--- config.mk ---
export PLATFORM = ihp-sg13g2
export DESIGN_NAME = modn_down_counter
export DESIGN_NICKNAME = d
export VERILOG_FILES = /design/src/rtl/modn_down_counter.sv
export SDC_FILE = /design/constraint.sdc
export NUM_CORES = 1
export LEC_CHECK = 0
export BUFFER_PORTS_ARGS = -buffer_cell sg13g2_buf_4
export CAP_MARGIN = 40
export CORE_AREA = 18 18 81 84
export CTS_BUF_LIST = sg13g2_buf_2 sg13g2_buf_4 sg13g2_buf_8
export CTS_CLUSTER_DIAMETER = 200
export DETAILED_ROUTE_END_ITERATION = 10
export DIE_AREA = 0 0 99 102
export GPL_TIMING_DRIVEN = 1
export SYNTH_ARGS = -nofsm -noshare
export SYNTH_HDL_FRONTEND = slang
export SYNTH_SLANG_ARGS = --single-unit
--- constraint.sdc ---
create_clock -name CLK -period 1.4 [get_ports CLK]
set_clock_uncertainty 0.05 [all_clocks]
set_input_delay 0.14 -clock CLK [delete_from_list [all_inputs] [get_ports CLK]]
set_output_delay 0.14 -clock CLK [all_outputs]
set_load 0.05 [all_outputs]
--- src/rtl/modn_down_counter.sv ---
// Mod-MOD down counter with load, enable and cascadable borrow; MODN_DOWN_SATURATE_EN makes it stop at 0 instead of wrapping.
// Latency: Q and TC are registered (1 cycle after the sampling edge); BO is combinational from EN and Q.
// Backpressure: none; EN and LD are sampled every CLK edge, and BO feeds EN of the next stage.
module modn_down_counter #(
    parameter int WIDTH = 3,
    parameter int MOD   = 5
) (
    input  logic             CLK,
    input  logic             RST,
    input  logic             EN,
    input  logic             LD,
    input  logic [WIDTH-1:0] D,
    output logic [WIDTH-1:0] Q,
    output logic             BO,
    output logic             TC
);

    localparam logic [WIDTH:0]   MOD_W = (WIDTH+1)'(MOD);
    localparam logic [WIDTH-1:0] TOP   = WIDTH'(MOD - 1);

    typedef enum logic [2:0] {
        ACT_HOLD,
        ACT_LOAD,
        ACT_DEC,
        ACT_WRAP,
        ACT_RECOVER
    } act_t;

    act_t             act;
    logic             q_illegal;
    logic             q_zero;
    logic [WIDTH-1:0] load_val;

    // Out-of-range states only exist when MOD < 2**WIDTH; the compare folds to 0 otherwise.
    assign q_illegal = ({1'b0, Q} >= MOD_W);
    assign q_zero    = (Q == '0);
    assign load_val  = ({1'b0, D} >= MOD_W) ? TOP : D;
    assign BO        = EN & q_zero;

    always_comb begin
        act = ACT_HOLD;
        if (q_illegal) begin
            act = ACT_RECOVER;
        end else if (LD) begin
            act = ACT_LOAD;
        end else if (EN) begin
            if (!q_zero) begin
                act = ACT_DEC;
            end else begin
`ifdef MODN_DOWN_SATURATE_EN
                act = ACT_HOLD;
`else
                act = ACT_WRAP;
`endif
            end
        end
    end

    always_ff @(posedge CLK) begin
        if (RST) begin
            Q  <= '0;
            TC <= 1'b0;
        end else begin
            case (act)
                ACT_LOAD: begin
                    Q  <= load_val;
                    TC <= 1'b0;
                end
                ACT_DEC: begin
                    Q  <= Q - 1'b1;
                    TC <= 1'b0;
                end
                ACT_WRAP: begin
                    Q  <= TOP;
                    TC <= 1'b1;
                end
                ACT_RECOVER: begin
                    Q  <= '0;
                    TC <= 1'b0;
                end
                default: begin
                    Q  <= Q;
                    TC <= 1'b0;
                end
            endcase
        end
    end

endmodule
==> results of run 1 <==
-- kinds of logic (layout without fill, tap and decap cells) --
kind of cell	count (synthesis)	in the layout
compound gates	7	7
buf+inv	1	16
flops	4	4
mux	1	1
other cells	1	4
simple gates	15	15
-- synthesized netlist by cell type --
cell      n  area, um^2
dfrbpq_1  4         196
nor3_1    3        27.2
a21o_1    2        25.4
a21oi_1   2        18.1
a221oi_1  2        29.0
and2_1    2        18.1
nand2b_1  2        18.1
inv_1     1        5.44
mux2_2    1        20.0
nand2_1   1        7.26
nand2b_2  1        14.5
nor2_1    1        7.26
nor2b_1   1        9.07
nor4_1    1        10.9
nor4_2    1        21.8
o21ai_1   1        9.07
or2_1     1        9.07
or2_2     1        10.9
tiehi     1        7.26
-- cells in the final DEF, fill, tap and decap left out, drive strengths merged --
master,netlist,layout
a21o,2,2
a21oi,2,2
a221oi,2,2
and2,2,2
buf,0,15
dfrbpq,4,4
inv,1,1
mux2,1,1
nand2,1,1
nand2b,3,3
nor2,1,1
nor2b,1,1
nor3,3,3
nor4,2,2
o21ai,1,1
or2,2,2
tiehi,1,4
-- registers in the layout, summed over array words and instances (netlist names) --
register / count
Q: 3
TC: 1
-- layout make-up --
cell class	count	area (um^2)	share of cell area, %
Timing Repair Buffer	12	167	24.5
Clock buffer	3	27.2	4.00
Sequential cell	4	196	28.8
Tie cell	4	29.0	4.27
Multi-Input combinational cell	23	256	37.6
Inverter	1	5.44	0.800
-- stage by stage --
| stage | total power [W] | util [%] |
|---|---|---|
| final | 0.000319 | 17.0 |
| after global routing | 0.000337 | 17.0 |
| after CTS | 0.000321 | 17.0 |
| after detailed placement | 0.000253 | 16.3 |
| after global placement | 0.000253 | 16.3 |
| after floorplan | 0.000218 | - |
-- report_power, final --
group	internal (W)	switching [W]
logic	0.0000361	0.0000449
clock network	0.0000417	0.0000259
registers	0.000166	0.00000462
total	0.000244	0.0000754
-- worst min-delay path by stage --
stage	from	to	cells after the start
6_report	RST	Q[1]	2
5_1_grt	RST	Q[1]	2
4_1_cts	RST	Q[1]	2
3_5_place_dp	RST	Q[1]	2
3_3_place_gp	RST	Q[1]	2
2_1_floorplan	RST	Q[1]	1
-- worst reg2reg max path: stages, from the launching register on --
cell and delay, ns:
dfrbpq_1 0.22, or2_2 0.17, or2_1 0.12, a221oi_1 0.12
-- per-layer routing --
layer | global-route usage (%) | vias up | share of wire (%)
Metal1 | - | 140 | -
Metal2 | 4.33 | 121 | 63
Metal3 | 2.42 | 4 | 35
Metal4 | 0 | 0 | 1.3
Metal5 | 0 | - | 0
==> impl_metrics.csv, run 1 <==
group,metric,value,unit
worst_setup_path,critPathLaunch,"Q[1]",
clocking,clock-root-buffer,"buf_2",
routing,routed-wl-metal4,13,um
clocking,h-tree-depth,1,
sta,achievable-frequency,986,MHz
sta,timing.final.setup_violations,0,
sta,finalMaxSlewViolations,0,
logic_synthesis,synthSimpleGateAreaFrac,33.2,%
sta,drv_fanout,0,
logic_synthesis,syn-instance-count,29,
clocking,post-cts-setup-buffer-count,0,
global_routing,global_route_wire_length_before_repair,1730,um
flow_run,max_cap_viol_count,0,
logic_synthesis,dominant_combinational_cell_family_by_area_after_synthesis,"simple AND/OR/NAND/NOR gates",
routing,ant_nets,0,
floorplan,tap-cell-count,0,
power_and_ir_drop,power.static_leakage,211,nW
floorplan,die_area,0.0101,mm^2
placed_design,postPlaceCellArea,653,um^2
routing,routed_wire_length_per_instance,21.4,um
logic_synthesis,synth_xor_xnor_area_share,0,%
power_and_ir_drop,power_per_cell_area,469,mW/mm^2
worst_setup_path,cp-start-kind,"flop",
worst_setup_path,worst-path-buf-inv,1,
clocking,cts-buffers-inserted,3,
routing,drt_pre_antenna_iters,2,
placed_design,routabilityCongestion,0.436,
finish,stdcell_count,47,
clocking,worst_setup_hold_path_clk_slew,0.03,ns
worst_setup_path,critical_path_depth,3,
worst_setup_path,critPathSlowestCell,"dfrbpq_1",
routing,post_drt_via_cell_ratio,5.64,
routing,drt_first_iter_violations,57,
global_routing,first_global_vias,278,
floorplan,core_area,0.00401,mm^2
sta,layout_min_cycle_time,1.01,ns
worst_setup_path,reg2reg_to,"Q[2]",
power_and_ir_drop,worst_ir_drop_on_vdd,0.00181,V
clocking,insertion_delay,0.13,ns
placed_design,port_buffers,11,
routing,routed_wire_length_on_metal3,355,um
logic_synthesis,synth_cell_types,19,
sta,layout_worst_path_cycle_share,72.5,%
clocking,hold_buffers,0,
routing,route.detailed.drc,0,
logic_synthesis,synth_mux_area_share,4.30,%
clocking,numClockSinks,4,
global_routing,antenna_found_initial,0,
sta,timing.slew.headroom,94.6,%
sta,hold_slack,0.101,ns
floorplan,boundaryPins,12,
floorplan,die_h,102,um
global_routing,grt_overflow,0,
global_routing,pin_count_of_the_biggest_net_entering_global_routing,9,
worst_setup_path,critical_path.top_delay_family,"simple AND/OR/NAND/NOR gates",
finish,layout-area-overhead-vs-synth,46.5,%
finish,post-route-cell-area,680,um^2
worst_setup_path,worst_ep_arrival_time,0.82,ns
placed_design,dp_slack,0.541,ns
routing,total_number_of_vias,265,
sta,total_negative_setup_slack,0,ns
sta,hold_viol_final,0,
sta,worst-slew-pin-transition,0.134,ns
floorplan,floorplan.initialDensity,11.6,%
worst_setup_path,required,1.21,ns
routing,detail_route.wirelength,1000,um
logic_synthesis,synth-seq-cells,4,
sta,rsz_0062_raised_after_global_routing,"no",
worst_setup_path,end_kind,"primary output",
global_routing,all_layer_gr_usage,1.64,%
sta,worst_path_setup_slack_after_routing,0.385,ns
placed_design,dpl.cell_count,44,
finish,fillers,296,
worst_setup_path,worst_r2r_path_depth,3,
worst_setup_path,worstPathCellList,"or2_2 > nor3_1 > buf_4",
worst_setup_path,r2r_slack,0.58,ns
worst_hold_path,timing.hold.worst.class,"in2reg",
finish,drive_above_1_share,38.3,%
worst_setup_path,endpoint,"BO",
clocking,cts_resized,0,
logic_synthesis,postSynthAreaPerCell,16.0,um^2
logic_synthesis,synth-seq-area-share,42.2,%
logic_synthesis,synth_compound_area_share,17.6,%
worst_setup_path,r2r_start,"Q[1]",
finish,antenna_cells,0,
logic_synthesis,yosys_warnings,1,
clocking,tritoncts,"done",
worst_setup_path,critPathMaxStageDelay,0.22,ns
worst_setup_path,start_to_end_type_of_the_worst_setup_path,"reg2out",
logic_synthesis,syn-cell-area,464,um^2
run_status,outcome,"finished, final reports clean",
worst_setup_path,path_max_fanout,6,
floorplan,floorplan.rows,17,
floorplan,floorplan.die.width,99,um
routing,route.layer.metal2.wl,635,um
clocking,clk_path_buf_depth,2,
finish,final_net_count,56,
Note: power is estimated with default switching activity, not from simulation.
==> run 2: changes to the inputs <==
Clock period 1.4 ns to 0.95 ns, I/O delays scaled along.
==> run 2 against run 1 <==
  * Final cell count is the same
  * Clock power grew 60%
  * Largest power group unchanged
  * Setup slack lost 0.34 ns
  * Power grew 52%
  * Combinational power grew 53%
  * Non-clock buffer count is the same
  * Worst hold slack lost 0.058 ns
  * Sequential power grew 49%
  * Register-to-register slack lost 0.47 ns
  * Flip-flop and latch count is the same
  * Final area grew 2.4%
==> impl_metrics.csv, run 2 (synthesized netlist as in run 1, its figures left out) <==
group,metric,value,unit
run_status,outcome,"finished, final reports clean",
placed_design,routabilityCongestion,0.436,
sta,hold_slack,0.0431,ns
sta,layout_min_cycle_time,0.905,ns
routing,detail_route.wirelength,1100,um
routing,route.detailed.drc,0,
finish,final_net_count,56,
placed_design,postPlaceCellArea,660,um^2
global_routing,grt_overflow,0,
sta,achievable-frequency,1110,MHz
finish,post-route-cell-area,697,um^2
worst_hold_path,hold_depth,2,
global_routing,all_layer_gr_usage,1.67,%
finish,largest_register_ffs,3,
routing,routed_wire_length_per_instance,23.3,um
finish,layout-area-overhead-vs-synth,50.0,%
clocking,insertion_delay,0.14,ns
placed_design,dp_slack,0.121,ns
worst_hold_path,hold_crit_endpoint,"Q[1]",
sta,hold_viol_final,0,
worst_setup_path,end_kind,"primary output",
floorplan,floorplan.die.width,99,um
clocking,numClockSinks,4,
floorplan,die_h,102,um
worst_setup_path,path_max_fanout,6,
floorplan,tap-cell-count,0,
power_and_ir_drop,worst_ir_drop_on_vdd,0.000560,V
clocking,h-tree-depth,1,
finish,antenna_cells,0,
sta,drv_fanout,0,
clocking,hold_buffers,0,
global_routing,global_route_wire_length_before_repair,1800,um
worst_setup_path,reg2reg_to,"Q[0]",
power_and_ir_drop,power_per_cell_area,698,mW/mm^2
sta,timing.slew.headroom,94.5,%
placed_design,port_buffers,11,
routing,drt_first_iter_violations,11,
flow_run,max_cap_viol_count,0,
worst_setup_path,r2r_start,"Q[1]",
worst_setup_path,start_to_end_type_of_the_worst_setup_path,"reg2out",
routing,post_drt_via_cell_ratio,5.45,
placed_design,place.detailed.hpwl,876,um
finish,most-common-layout-cells,"buf_4 (10), dfrbpq_1 (4), tiehi (4)",
finish,drive_above_1_share,40.4,%
sta,finalMaxSlewViolations,0,
clocking,clk_path_buf_depth,2,
clocking,worst_setup_hold_path_clk_slew,0.03,ns
sta,timing.final.setup_violations,0,
clocking,tritoncts,"done",
clocking,post-cts-setup-buffer-count,0,
finish,most_common_library_cell_in_the_layout_ignoring_fill_and_taps,"buf_4",
sta,worst-slew-pin-transition,0.137,ns
floorplan,die_area,0.0101,mm^2
floorplan,core_area,0.00401,mm^2
finish,largest-register,"Q",
global_routing,pin_count_of_the_biggest_net_entering_global_routing,9,
finish,post-route-util,17.4,%
power_and_ir_drop,power.total,0.000486,W
sta,layout_worst_path_cycle_share,95.2,%
worst_hold_path,timing.hold.worst.class,"in2reg",
global_routing,antenna_found_initial,0,
worst_hold_path,hold_path.startpoint,"RST",
floorplan,floorplan.rows,17,
routing,total_number_of_vias,256,
worst_setup_path,r2r_slack,0.11,ns
worst_setup_path,worst_r2r_path_depth,3,
clocking,cts-buffers-inserted,3,
worst_setup_path,required,0.81,ns
worst_setup_path,cp-start-kind,"flop",
worst_setup_path,worst_ep_arrival_time,0.76,ns
finish,reg.largest.list,"Q (3), TC (1)",
routing,ant_nets,0,
routing,drt_pre_antenna_iters,3,
global_routing,first_global_vias,285,
floorplan,floorplan.initialDensity,11.6,%
clocking,clock-root-buffer,"buf_2",
floorplan,boundaryPins,12,
power_and_ir_drop,power.static_leakage,209,nW
sta,worst_path_setup_slack_after_routing,0.0454,ns
-- run 2: power breakdown --
part,internal (W),switching [W]
clock,0.0000616,0.0000463
sequential,0.000244,0.00000990
combinational,0.0000581,0.0000654
total,0.000364,0.000122
-- run 2: routing by layer --
layer | part of all wire (%) | wire length, um | global-route usage (%) | vias up
Metal5 | 0 | 0 | 0 | -
Metal4 | 0 | 0 | 0 | 0
Metal3 | 35 | 384 | 2.30 | 0
Metal2 | 65 | 710 | 4.61 | 116
Metal1 | - | - | - | 140
-- run 2: layout make-up --
class	count	area [um^2]
Fill cell	299	3310
Multi-Input combinational cell	23	263
Clock buffer	3	27.2
Timing Repair Buffer	12	176
Inverter	1	5.44
Tie cell	4	29.0
Sequential cell	4	196
-- run 2: stage by stage --
stage,setup TNS (ns),cells
3_3_place_gp,0,44
5_1_grt,-0.00948,47
3_5_place_dp,0,44
6_report,0,47
2_1_floorplan,0,32
4_1_cts,0,47
-- run 2: worst max-delay path by stage --
| stage | startpoint | end | slack, ns | cells past startpoint |
|---|---|---|---|---|
| after floorplan | Q[1] | BO | 0.02 | 2 |
| after global placement | Q[1] | Q[0] | 0.14 | 3 |
| after detailed placement | Q[1] | Q[0] | 0.12 | 3 |
| after CTS | Q[1] | BO | 0.05 | 3 |
| after global routing | Q[1] | BO | -0.009 | 3 |
| final | Q[1] | BO | 0.05 | 3 |
-- run 2: repair_timing --
item	CTS	global route
endpoints found under the setup margin	0	1
resized for setup	0	1
hold endpoints to repair	0	0
-- run 2: critical path, stage by stage (launching register included) --
cell	delay [ns]
dfrbpq_1	0.21
or2_2	0.18
nor3_2	0.11
buf_8	0.12
